$ cat config.mk
export PLATFORM = asap7
export DESIGN_NAME = fp_round_pipe
export DESIGN_NICKNAME = d
export VERILOG_FILES = /design/src/rtl/fp_round_pipe.sv
export SDC_FILE = /design/constraint.sdc
export NUM_CORES = 1
export LEC_CHECK = 0
export BUFFER_PORTS_ARGS = -buffer_cell BUFx2_ASAP7_75t_R
export CORE_MARGIN = 1.2
export CORE_UTILIZATION = 50
export CORNER = TC
export CTS_CLUSTER_DIAMETER = 20
export DETAILED_ROUTE_END_ITERATION = 7
export PLACE_DENSITY = 0.77
export SLEW_MARGIN = 25
export SYNTH_ARGS = -nofsm -noshare
export SYNTH_HDL_FRONTEND = slang
export SYNTH_SLANG_ARGS = --single-unit
$ cat constraint.sdc
# times in ps, capacitances in fF
create_clock -name clk -period 325 [get_ports clk]
set_input_delay 48.75 -clock clk [delete_from_list [all_inputs] [get_ports clk]]
set_output_delay 48.75 -clock clk [all_outputs]
set_load 5 [all_outputs]
$ cat src/rtl/fp_round_pipe.sv
// fp_round_pipe: two-stage IEEE-754 rounding pipeline.
//
// S1 decodes the unrounded operand and registers the increment decision for the selected
// rounding mode. S2 applies the increment, handles mantissa carry-out into the exponent
// (including overflow to infinity) and registers the result with its tag and flags.
//
// Ports:
//   clk, rst            clock; synchronous active-high reset
//   in_valid/in_ready   input handshake (in_ready = global advance enable)
//   in_data             {sign, exponent, mantissa}, unrounded
//   in_grs              {guard, round, sticky}
//   in_mode             000 RNE, 001 RTZ, 010 RUP, 011 RDN, 100 RMM, others RNE
//   in_tag              opaque sideband carried with the result
//   out_valid/out_ready output handshake
//   out_data            rounded result
//   out_tag             tag of this result
//   out_flags           {overflow, underflow, inexact}
//
// Build option: define FP_ROUND_FLAGS_EN to compute out_flags. When undefined, the flag
// logic is absent and out_flags is tied to 000.
module fp_round_pipe #(
  parameter int unsigned EXP_W = 8,
  parameter int unsigned MAN_W = 23,
  parameter int unsigned TAG_W = 4,
  localparam int unsigned D_LEN = 1 + EXP_W + MAN_W
) (
  input  logic             clk,
  input  logic             rst,
  input  logic             in_valid,
  output logic             in_ready,
  input  logic [D_LEN-1:0] in_data,
  input  logic [2:0]       in_grs,
  input  logic [2:0]       in_mode,
  input  logic [TAG_W-1:0] in_tag,
  output logic             out_valid,
  input  logic             out_ready,
  output logic [D_LEN-1:0] out_data,
  output logic [TAG_W-1:0] out_tag,
  output logic [2:0]       out_flags
);

  localparam logic [EXP_W-1:0] ExpMax   = {EXP_W{1'b1}};
  localparam logic [EXP_W-1:0] ExpMaxM1 = {{(EXP_W-1){1'b1}}, 1'b0};

  logic en;
  assign en       = !out_valid || out_ready;
  assign in_ready = en;

  // Input decode and increment decision
  logic             in_sign;
  logic [EXP_W-1:0] in_exp;
  logic [MAN_W-1:0] in_man;
  logic             in_inexact;
  logic             in_inc;

  assign in_sign    = in_data[D_LEN-1];
  assign in_exp     = in_data[MAN_W +: EXP_W];
  assign in_man     = in_data[MAN_W-1:0];
  assign in_inexact = |in_grs;

  always_comb begin
    in_inc = 1'b0;
    case (in_mode)
      3'b001:  in_inc = 1'b0;
      3'b010:  in_inc = !in_sign && in_inexact;
      3'b011:  in_inc = in_sign && in_inexact;
      3'b100:  in_inc = in_grs[2];
      default: in_inc = in_grs[2] && (in_grs[1] || in_grs[0] || in_man[0]);
    endcase
  end

  // S1 registers
  logic             s1_valid_q;
  logic             s1_sign_q;
  logic [EXP_W-1:0] s1_exp_q;
  logic [MAN_W-1:0] s1_man_q;
  logic [TAG_W-1:0] s1_tag_q;
  logic             s1_special_q;
  logic             s1_inc_q;

  always_ff @(posedge clk) begin
    if (rst) begin
      s1_valid_q   <= 1'b0;
      s1_sign_q    <= 1'b0;
      s1_exp_q     <= '0;
      s1_man_q     <= '0;
      s1_tag_q     <= '0;
      s1_special_q <= 1'b0;
      s1_inc_q     <= 1'b0;
    end else if (en) begin
      s1_valid_q   <= in_valid;
      s1_sign_q    <= in_sign;
      s1_exp_q     <= in_exp;
      s1_man_q     <= in_man;
      s1_tag_q     <= in_tag;
      s1_special_q <= (in_exp == ExpMax);
      s1_inc_q     <= in_inc;
    end
  end

  // S2 rounding
  logic [MAN_W:0]   man_inc;
  logic             carry;
  logic [EXP_W-1:0] res_exp;
  logic [MAN_W-1:0] res_man;

  always_comb begin
    man_inc = {1'b0, s1_man_q} + {{MAN_W{1'b0}}, s1_inc_q};
    carry   = man_inc[MAN_W];
    res_exp = s1_exp_q;
    res_man = man_inc[MAN_W-1:0];
    if (s1_special_q) begin
      // Inf/NaN pass through untouched whatever the rounding bits say
      res_man = s1_man_q;
    end else if (carry) begin
      res_man = '0;
      // Largest finite exponent rounds up to infinity; exp 0 carries into the normal range
      if (s1_exp_q == ExpMaxM1) res_exp = ExpMax;
      else                      res_exp = s1_exp_q + 1'b1;
    end
  end

  // S2 registers
  logic             out_valid_q;
  logic [D_LEN-1:0] out_data_q;
  logic [TAG_W-1:0] out_tag_q;

  always_ff @(posedge clk) begin
    if (rst) begin
      out_valid_q <= 1'b0;
      out_data_q  <= '0;
      out_tag_q   <= '0;
    end else if (en) begin
      out_valid_q <= s1_valid_q;
      out_data_q  <= {s1_sign_q, res_exp, res_man};
      out_tag_q   <= s1_tag_q;
    end
  end

  assign out_valid = out_valid_q;
  assign out_data  = out_data_q;
  assign out_tag   = out_tag_q;

`ifdef FP_ROUND_FLAGS_EN
  logic       s1_inexact_q;
  logic [2:0] flags_d;
  logic [2:0] flags_q;

  always_ff @(posedge clk) begin
    if (rst)     s1_inexact_q <= 1'b0;
    else if (en) s1_inexact_q <= in_inexact;
  end

  always_comb begin
    flags_d    = 3'b000;
    flags_d[0] = s1_inexact_q && !s1_special_q;
    flags_d[2] = !s1_special_q && carry && (s1_exp_q == ExpMaxM1);
    // Tininess is judged after rounding
    flags_d[1] = flags_d[0] && (res_exp == '0);
  end

  always_ff @(posedge clk) begin
    if (rst)     flags_q <= 3'b000;
    else if (en) flags_q <= flags_d;
  end

  assign out_flags = flags_q;
`else
  assign out_flags = 3'b000;
`endif

endmodule

After elaboration in Yosys (flattened, before gate mapping)
Index checks and enable logic that the tools add are counted.
- output and inout port bits: 41
- bits in registers: 76
- logic and storage cells: 33
- equal/unequal tests: 6
- muxes and demuxes: 6
- reductions and logical operators: 9
- add/subtract/negate cells: 2
- operators by type and width (operator ; number):
    two-way mux 23 bit ; 2
    adder 23 x 1 -> 24 bit ; 1
    two-way mux 8 bit ; 3
    equality test 8 bit (second input constant) ; 2
    adder 8 x 1 -> 8 bit (second input constant) ; 1
    equality test 3 x 2 -> 1 bit (second input constant) ; 2
    one-hot mux 1 bit (4 select lines) ; 1
    equality test 3 x 1 -> 1 bit (second input constant) ; 1
    equality test 3 bit (second input constant) ; 1
    logical AND 1 bit ; 3
    logical OR 1 bit ; 3
    OR reduction 3 bit ; 1
    logical NOT 1 bit ; 2

Longest topological paths before layout
Gate-level depths: netlist of run 1.
- depth after elaboration: 4
- gate-level depth with buffers: 7
- depth with buffers taken out: 5

Worst setup path before layout of run 1
No wires, ideal clock.
- path type: register to register
- from: register s1_man_q[5]
- to: register out_data_q[25] (netlist: out_data[25])
- required time: 318.5 ps
- stages on the path, launching flop included: 8
- arrival: 303.0 ps
- path slack: 15.5 ps
- clock period less this slack: 309.5 ps
- cell sequence: DFFHQNx1 OR4x1 OR5x1 BUFx6f OR3x1 BUFx6f OA211x2 AO221x2
- longest elaborated chain between the ends: 3
- RTL lines (item ; line ; source):
    from (decl) ; 76 ; logic [MAN_W-1:0] s1_man_q;
    from (signal assigned) ; 94 ; s1_man_q <= in_man;
    adder 23 x 1 -> 24 bit ; 108 ; man_inc = {1'b0, s1_man_q} + {{MAN_W{1'b0}}, s1_inc_q};
    two-way mux 8 bit ; 115 ; end else if (carry) begin
    two-way mux 8 bit ; 112 ; if (s1_special_q) begin
    to (signal assigned) ; 135 ; out_data_q <= {s1_sign_q, res_exp, res_man};
    to (decl) ; 125 ; logic [D_LEN-1:0] out_data_q;
Every way passes these cells.
A chain may end at the register's enable or synchronous reset.

Final worst setup path of run 1
- from: register out_valid_q (netlist: out_valid)
- to: output port in_ready
- longest elaborated chain between the ends: 2
- RTL lines (item ; line ; source):
    from (decl) ; 124 ; logic out_valid_q;
    from (signal assigned) ; 134 ; out_valid_q <= s1_valid_q;
    logical NOT 1 bit ; 46 ; assign en = !out_valid || out_ready;
    logical OR 1 bit ; 46 ;
    to (decl) ; 30 ; output logic in_ready,
Every way passes these cells.

==> metrics, run 1 <==
Synth Register Bits=76; Synth Flop Type=DFFHQNx1; DR vias=4120; Die ar.=167 um2; syn avg cell area=0.127 um2; crit path DAT=262 ps; status=completed; Reg clk slew, reported paths=36 ps; routability congestion estimate=0.560; Inst Count DP=583; drt drc=0; # fillers=604; Adder-Cell Fraction of Synth Area=0.00238; share of layout cells above drive strength 1=0.416; first-pass GRT wire length=1770 um; P_leak=55.4 nW; Core Area=107 um2; area growth from synthesis to layout=16.3%; TritonCTS clock tree=built; Highest Signal Layer=M5; Gate Count Post-Synth=435; # H-tree levels=3; top cell type's share of synthesized area=0.402; Switching Share=0.289; WL M3=520 um; max-cap violations=0; M4 WL=123 um; Clock Latency Late Sink=64 ps; FFs w/ async S/R, synth=0; clock sink count=76; Fin. Hold Viols=0; Internal Dissipation=0.396 mW; crit path max fanout=24; Max Fclk=3220 MHz; M2 wire length=431 um; main combinational cell family by area after synthesis=simple AND/OR/NAND/NOR gates; synth cell count leaders=DFFHQNx1, INVx1, OA211x2; Post-Syn Area=55.2 um2; gr usage total=0.0808; RSZ-0062 raised after global routing=false; storage element area=22.2 um2; switching power=0.161 mW; Initial Utilization=0.516; area of the multi-input gates=27.8 um2; Reg-to-Reg Start=s1_man_q[5]; Combinational Power Share=0.193; clock tree buffer depth=2; Final nets=564; placed wire-length estimate=825 um; post-synth top area cell=DFFHQNx1; initial detailed-routing violation count=137; design area=64.2 um2; xor and xnor area share after synthesis=0.0320; Sequential Power Share=0.553; Setup TNS=0 ps; Pre-antenna DRT Iters=4; I/O Pins=87; r2r worst-path depth=5; die width=12.9 um; Distinct cells, synth=30; most frequent cell after synthesis=DFFHQNx1; reg-to-reg slack, setup=19 ps; warning count from the yosys run=1; total gr overflow=0; CP endpoint kind=primary output; maximum vdd drop=0.00336 V; largest net degree at the start of global routing=54; post-synthesis simple-gate area fraction=0.277; Post-Layout Cell Count=598; ANT cells=0; Routed WL=1120 um; routed len/inst=1.87 um; Via density=6.89; Required @ worst endpoint=276 ps; startpoint type of the worst setup path=flop; crit path capture=in_ready; Num CTS Buffers=9; post-synthesis compound-gate area fraction=0.191; Port Buf Inserts=83; Die Span Y=12.9 um; class of the most critical setup path=reg2out; register area share after synthesis=0.402; Post-DP Area=62.9 um2; root buffer cell=BUFx2; Slew Limit Fails=0; Tmin final=311 ps; final setup violating endpoints=0; FP Rows=38; antenna-violating nets left=0; Area contributors post-synth=DFFHQNx1, OA211x2, NAND2x1, OR3x1, BUFx2; total power per unit cell area=8690 nW/um2; hold_buf cts=0; Rel. slew slack=0.711; Worst-Margin Slew=92.5 ps; Max Clock Skew=5.35 ps; Fin Hold WS=10.9 ps; Setup crit start=out_valid; Final Cycle Share=0.956; Hold/Removal Path Class=in2reg; R2R Path End=out_data[25]; vias in the first global route=3857; Clk pwr share=0.254
metal layers:
layer	track usage	vias up
M7	0	-
M6	0	0
M5	0.0294	0
M4	0.0271	54
M3	0.153	268
M2	0.187	2144
M1	-	1654
power by group through the flow:
stage | clock network [mW] | registers [mW] | logic, mW
finish | 0.142 | 0.308 | 0.107
global placement | 0 | 0.320 | 0.106
global route | 0.152 | 0.309 | 0.112
CTS | 0.144 | 0.308 | 0.108
floorplan | 0 | 0.320 | 0.0776
detailed placement | 0 | 0.320 | 0.107
critical path, cell delays in order, from the launching register on:
cell,delay [ps]
DFFHQNx1,70
NOR2x2,31
INVx5,29
BUFx6f,30
BUFx2,30
through the flow:
| step | total power, mW | utilization | setup WS, ps |
|---|---|---|---|
| 3_5_place_dp | 0.427 | 0.588 | 28.2 |
| 5_1_grt | 0.574 | 0.600 | 1.52 |
| 3_3_place_gp | 0.426 | 0.588 | 32.6 |
| 4_1_cts | 0.560 | 0.600 | 11.9 |
| 2_1_floorplan | 0.397 | - | 15.5 |
| 6_report | 0.558 | 0.600 | 14.3 |
how the worst min path moves through the flow:
stage	end	start	cells past startpoint	slack, ps
after floorplan	out_valid	s1_valid_q	1	54
after global placement	out_valid	s1_valid_q	1	56
after detailed placement	out_valid	s1_valid_q	1	56
after CTS	s1_man_q[10]	in_data[10]	2	9
after global routing	s1_man_q[3]	in_data[3]	2	4
final	s1_man_q[10]	in_data[10]	2	11
state kept, by name (all words and copies together) (netlist names), 4 cells and up:
signal    flops
out_tag       4
out_data     32
s1_man_q     23
s1_exp_q      8
s1_tag_q      4
cell type report:
class                      count  share of cell area
timing repair buffer         107               0.129
clock inverter                 1             0.00114
tap                           76              0.0345
tie                            3             0.00204
inverter                      53              0.0373
clock buffer                  14              0.0179
sequential                    76               0.345
multi-input combinational    268               0.433
cell usage in the layout, fill, tap and decap left out, types with 3 or more instances in the layout:
master / instances
BUFx2: 94
DFFHQNx1: 76
INVx1: 51
OA211x2: 48
NAND2x1: 42
OR3x1: 41
NOR2x1: 23
BUFx3: 22
OAI21x1: 15
OR4x1: 13
OR2x2: 11
AND3x1: 11
XNOR2x2: 9
OA21x2: 9
AND2x2: 9
OR5x1: 5
AO221x1: 5
AO32x1: 5
AOI21x1: 4
AND4x1: 3
TIELOx1: 3
BUFx4f: 3
cells by family (layout without fill, tap and decap cells):
family | after synthesis | in the layout
compound gates | 90 | 90
flops | 76 | 76
fa+ha+maj | 1 | 1
simple gates | 166 | 166
xor+xnor | 11 | 11
other cells | 1 | 3
buf+inv | 90 | 175
what timing repair did:
action,CTS,global route
setup buffers,0,0
setup endpoints to repair,1,1
endpoints found under the hold margin,0,0
resized for setup,3,1
(Power assumes the default switching activity.)
==> run 2, diff against run 1 <==
MAX_ROUTING_LAYER = M5   (was not set)
==> metrics, run 2 (synthesis results as in run 1) <==
status=completed (unchanged); Setup TNS=0 ps (unchanged); design area=64.3 um2 (was 64.2 um2); CP endpoint kind=flop (was primary output); class of the most critical setup path=reg2reg (was reg2out); RSZ-0062 raised after global routing=false (unchanged); Sequential Power Share=0.550 (was 0.553); Reg clk slew, reported paths=35 ps (was 36 ps); Combinational Power Share=0.192 (was 0.193); P_leak=55.6 nW (was 55.4 nW); share of layout cells above drive strength 1=0.417 (was 0.416); Total Power=0.561 mW (was 0.558 mW); clock sink count=76 (unchanged); worst setup margin=19.3 ps (was 14.3 ps); maximum vdd drop=0.00374 V (was 0.00336 V); Routed WL=1120 um (about the same); root buffer cell=BUFx2 (unchanged); Fin Hold WS=11.0 ps (was 10.9 ps); Die Span Y=12.9 um (unchanged); FP Rows=38 (unchanged); Internal Dissipation=0.401 mW (was 0.396 mW); most common cell after layout, fill and taps aside=BUFx2 (unchanged); Clock Latency Late Sink=64 ps (about the same); postcts setup bufs=0 (unchanged); total gr overflow=0 (unchanged); largest net degree at the start of global routing=54 (unchanged); Slew Limit Fails=0 (unchanged); area growth from synthesis to layout=16.5% (was 16.3%); Final nets=565 (was 564); Max Fclk=3270 MHz (was 3220 MHz); placed wire-length estimate=825 um (about the same); Pre-antenna DRT Iters=4 (unchanged); routed len/inst=1.87 um (about the same); Core Area=107 um2 (unchanged); r2r worst-path depth=5 (unchanged); first-pass GRT wire length=1780 um (was 1770 um); initial detailed-routing violation count=143 (was 137); total power per unit cell area=8720 nW/um2 (was 8690 nW/um2); TritonCTS clock tree=built (unchanged); final setup violating endpoints=0 (unchanged); Required @ worst endpoint=387 ps (was 276 ps); Port Buf Inserts=83 (unchanged); Hold/Removal Path Class=in2reg (unchanged); Inst Count DP=583 (unchanged); gr usage total=0.106 (was 0.0808); Post-DP Area=62.9 um2 (unchanged); routability congestion estimate=0.601 (was 0.560); I/O Pins=87 (unchanged); DR vias=4109 (was 4120); Fin. Hold Viols=0 (unchanged); Post-Layout Cell Count=599 (was 598); startpoint type of the worst setup path=flop (unchanged); Worst-Margin Slew=90.1 ps (was 92.5 ps); Die ar.=167 um2 (unchanged); Initial Utilization=0.516 (unchanged); Clk pwr share=0.258 (was 0.254); crit path DAT=368 ps (was 262 ps); Via density=6.86 (was 6.89); switching power=0.160 mW (was 0.161 mW); Max Clock Skew=6.06 ps (was 5.35 ps); drt drc=0 (unchanged); Tmin final=306 ps (was 311 ps); Switching Share=0.285 (was 0.289); vias in the first global route=3961 (was 3857); Final Cycle Share=0.940 (was 0.956); max-cap violations=0 (unchanged); Num CTS Buffers=9 (unchanged); Largest register FFs=32 (unchanged); crit path max fanout=13 (was 24); placement-stage worst setup slack=29.1 ps (was 28.2 ps); ANT cells=0 (unchanged); most frequent cells in the layout=BUFx2, DFFHQNx1, INVx1 (unchanged); # fillers=590 (was 604); clock tree buffer depth=2 (unchanged); antenna-violating nets left=0 (unchanged); hold path depth=2 (unchanged); # H-tree levels=3 (unchanged); Util after Layout=0.601 (was 0.600); Rel. slew slack=0.718 (was 0.711); die width=12.9 um (unchanged)
[run 2: critical path, stage by stage (launching register included)]
cell	delay [ps]
DFFHQNx1	56
INVx1	17
OR5x2	82
OR3x1	63
OA211x2	45
AO221x2	35
[run 2: final timing paths]
check / start / endpoint / slack (ps)
worst max-delay path: s1_special_q / out_data[24] / 19
worst min-delay path: in_data[13] / s1_man_q[13] / 11
worst max register to register: s1_special_q / out_data[24] / 19
worst min register to register: s1_valid_q / out_valid / 56
[run 2: routing by layer]
layer  up-vias  GRT usage  routed length [um]
M7           -          -                   0
M1        1656          -                   -
M4          53     0.0211                  98
M3         264      0.152                 514
M6           0          -                   0
M2        2136      0.195                 463
M5           0     0.0326                  46
[run 2: power groups by stage]
stage                     clock (mW)  sequential, mW  combinational, mW
after floorplan                    0           0.320             0.0776
after global placement             0           0.320              0.106
after detailed placement           0           0.320              0.107
after CTS                      0.147           0.308              0.108
after global routing           0.156           0.309              0.113
final                          0.144           0.308              0.108
[run 2: layout make-up]
type,instances,area (um2),share of cell area
Multi-Input combinational cell,268,27.8,0.432
Sequential cell,76,22.2,0.345
Timing Repair Buffer,107,8.27,0.129
Inverter,53,2.39,0.0372
Tap cell,76,2.22,0.0345
Clock buffer,14,1.20,0.0186
Tie cell,3,0.131,0.00204
Clock inverter,1,0.0729,0.00113
Timing Repair inverter,1,0.0583,0.000907
[run 2: repair_timing]
item	CTS	global route
gates resized for setup	3	1
gates cloned	0	1
hold buffers	0	0
endpoints found under the setup margin	1	1
==> run 3, diff against run 2 <==
CELL_PAD_IN_SITES_DETAIL_PLACEMENT = 0   (was not set)
CELL_PAD_IN_SITES_GLOBAL_PLACEMENT = 1   (was not set)
CORE_UTILIZATION = 43   (was 50)
PLACE_DENSITY = 0.83   (was 0.77)
clock period = 309 ps   (was 325 ps; I/O delays follow)
==> metrics, run 3 (synthesis results as in run 1) <==
Combinational Power Share=0.177 (was 0.192); Util after Layout=0.529 (was 0.601); routability congestion estimate=0.553 (was 0.601); RSZ-0062 raised after global routing=false (unchanged); first-pass GRT wire length=1850 um (was 1780 um); Post-DP Area=63.8 um2 (was 62.9 um2); CP endpoint kind=flop (unchanged); Sequential Power Share=0.489 (was 0.550); most common cell after layout, fill and taps aside=BUFx2 (unchanged); DR vias=4092 (was 4109); total gr overflow=0 (unchanged); P_leak=58.5 nW (was 55.6 nW); I/O Pins=87 (unchanged); Pre-antenna DRT Iters=3 (was 4); Slew Limit Fails=0 (unchanged); crit path max fanout=7 (was 13); switching power=0.177 mW (was 0.160 mW); initial detailed-routing violation count=135 (was 143); # fillers=665 (was 590); Largest register FFs=32 (unchanged); root buffer cell=BUFx4 (was BUFx2); crit path DAT=359 ps (was 368 ps); area growth from synthesis to layout=19.7% (was 16.5%); die width=13.7 um (was 12.9 um); antenna-violating nets left=0 (unchanged); Initial Utilization=0.442 (was 0.516); Setup TNS=0 ps (unchanged); largest net degree at the start of global routing=60 (was 54); FP Rows=41 (was 38); max-cap violations=0 (unchanged); Required @ worst endpoint=368 ps (was 387 ps); Port Buf Inserts=83 (unchanged); Reg clk slew, reported paths=24 ps (was 35 ps); share of layout cells above drive strength 1=0.427 (was 0.417); Fin Hold WS=10.9 ps (was 11.0 ps); Routed WL=1140 um (was 1120 um); storage element area=22.2 um2 (unchanged); Total Power=0.662 mW (was 0.561 mW); gr usage total=0.0966 (was 0.106); total power per unit cell area=10000 nW/um2 (was 8720 nW/um2); vias in the first global route=3857 (was 3961); M2 global-route usage=0.177 (was 0.195); Via density=6.66 (was 6.86); class of the most critical setup path=reg2reg (unchanged); routed len/inst=1.86 um (was 1.87 um); ANT cells=0 (unchanged); Final Cycle Share=0.972 (was 0.940); # H-tree levels=3 (unchanged); Max Fclk=3330 MHz (was 3270 MHz); area of the multi-input gates=27.8 um2 (unchanged); Hold/Removal Path Class=in2reg (unchanged); placed wire-length estimate=839 um (was 825 um); final setup violating endpoints=0 (unchanged); Switching Share=0.268 (was 0.285); Final nets=573 (was 565); Core Area=125 um2 (was 107 um2); M3 GRT Util=0.131 (was 0.152); Max Clock Skew=4.00 ps (was 6.06 ps); Num CTS Buffers=9 (unchanged); Tmin final=300 ps (was 306 ps); Die ar.=188 um2 (was 167 um2); Clk pwr share=0.335 (was 0.258); Clock Latency Late Sink=64 ps (about the same); Fin. Hold Viols=0 (unchanged); Internal Dissipation=0.485 mW (was 0.401 mW); clock sink count=76 (unchanged); Rel. slew slack=0.646 (was 0.718); clock tree buffer depth=2 (unchanged); TritonCTS clock tree=built (unchanged); Die Span Y=13.7 um (was 12.9 um); drt drc=0 (unchanged); startpoint type of the worst setup path=flop (unchanged); most frequent cells in the layout=BUFx2, DFFHQNx1, INVx1 (unchanged); GRT Max-Usage Layer=M2 (unchanged); hold_buf cts=0 (unchanged); design area=66.1 um2 (was 64.3 um2); status=completed (unchanged); maximum vdd drop=0.00519 V (was 0.00374 V); Worst-Margin Slew=113 ps (was 90.1 ps); M4 Usage GRT=0.0230 (was 0.0211)
[run 3: layer usage]
layer,routed length (um),part of all wire,up-vias
M7,0,0,-
M6,0,0,0
M5,60,0.052,0
M4,76,0.066,59
M3,504,0.44,202
M2,503,0.44,2158
M1,-,-,1673
[run 3: worst paths after layout]
| check | from | endpoint | slack (ps) | cells past startpoint |
|---|---|---|---|---|
| worst min register to register | s1_valid_q | out_valid | 56 | 1 |
| worst min-delay path | rst | out_valid | 11 | 2 |
| worst max register to register | s1_man_q[20] | out_data[28] | 9 | 5 |
| worst max-delay path | s1_man_q[20] | out_data[28] | 9 | 5 |
[run 3: layout make-up]
| type | instances | area share |
|---|---|---|
| Sequential cell | 76 | 0.335 |
| Clock inverter | 1 | 0.00110 |
| Clock buffer | 15 | 0.0298 |
| Inverter | 53 | 0.0360 |
| Tap cell | 82 | 0.0362 |
| Tie cell | 3 | 0.00199 |
| Timing Repair Buffer | 116 | 0.139 |
| Multi-Input combinational cell | 268 | 0.421 |
[run 3: power by group through the flow]
stage,clock (mW),sequential (mW),combinational [mW]
3_3_place_gp,0,0.335,0.116
5_1_grt,0.231,0.325,0.123
3_5_place_dp,0,0.335,0.116
2_1_floorplan,0,0.336,0.0816
6_report,0.222,0.324,0.117
4_1_cts,0.224,0.324,0.117
[run 3: what timing repair did]
item	in CTS	in global routing
setup endpoints to repair	1	1
gates resized for setup	2	1
hold endpoints to repair	0	0
setup buffers	0	2
pin swaps	0	1
[run 3: worst max-delay path, cell delays in order, from the launching register on]
cell      delay, ps
DFFHQNx1         67
OR5x1            64
OR4x1            39
OR3x1            51
OA211x2          43
AO221x1          31
[run 3: stage by stage]
step / cells / setup slack (ps)
CTS: 612 / 5.13
floorplan: 437 / 1.18
global placement: 596 / 17.2
detailed placement: 596 / 15.3
global route: 614 / 2.93
finish: 614 / 8.54
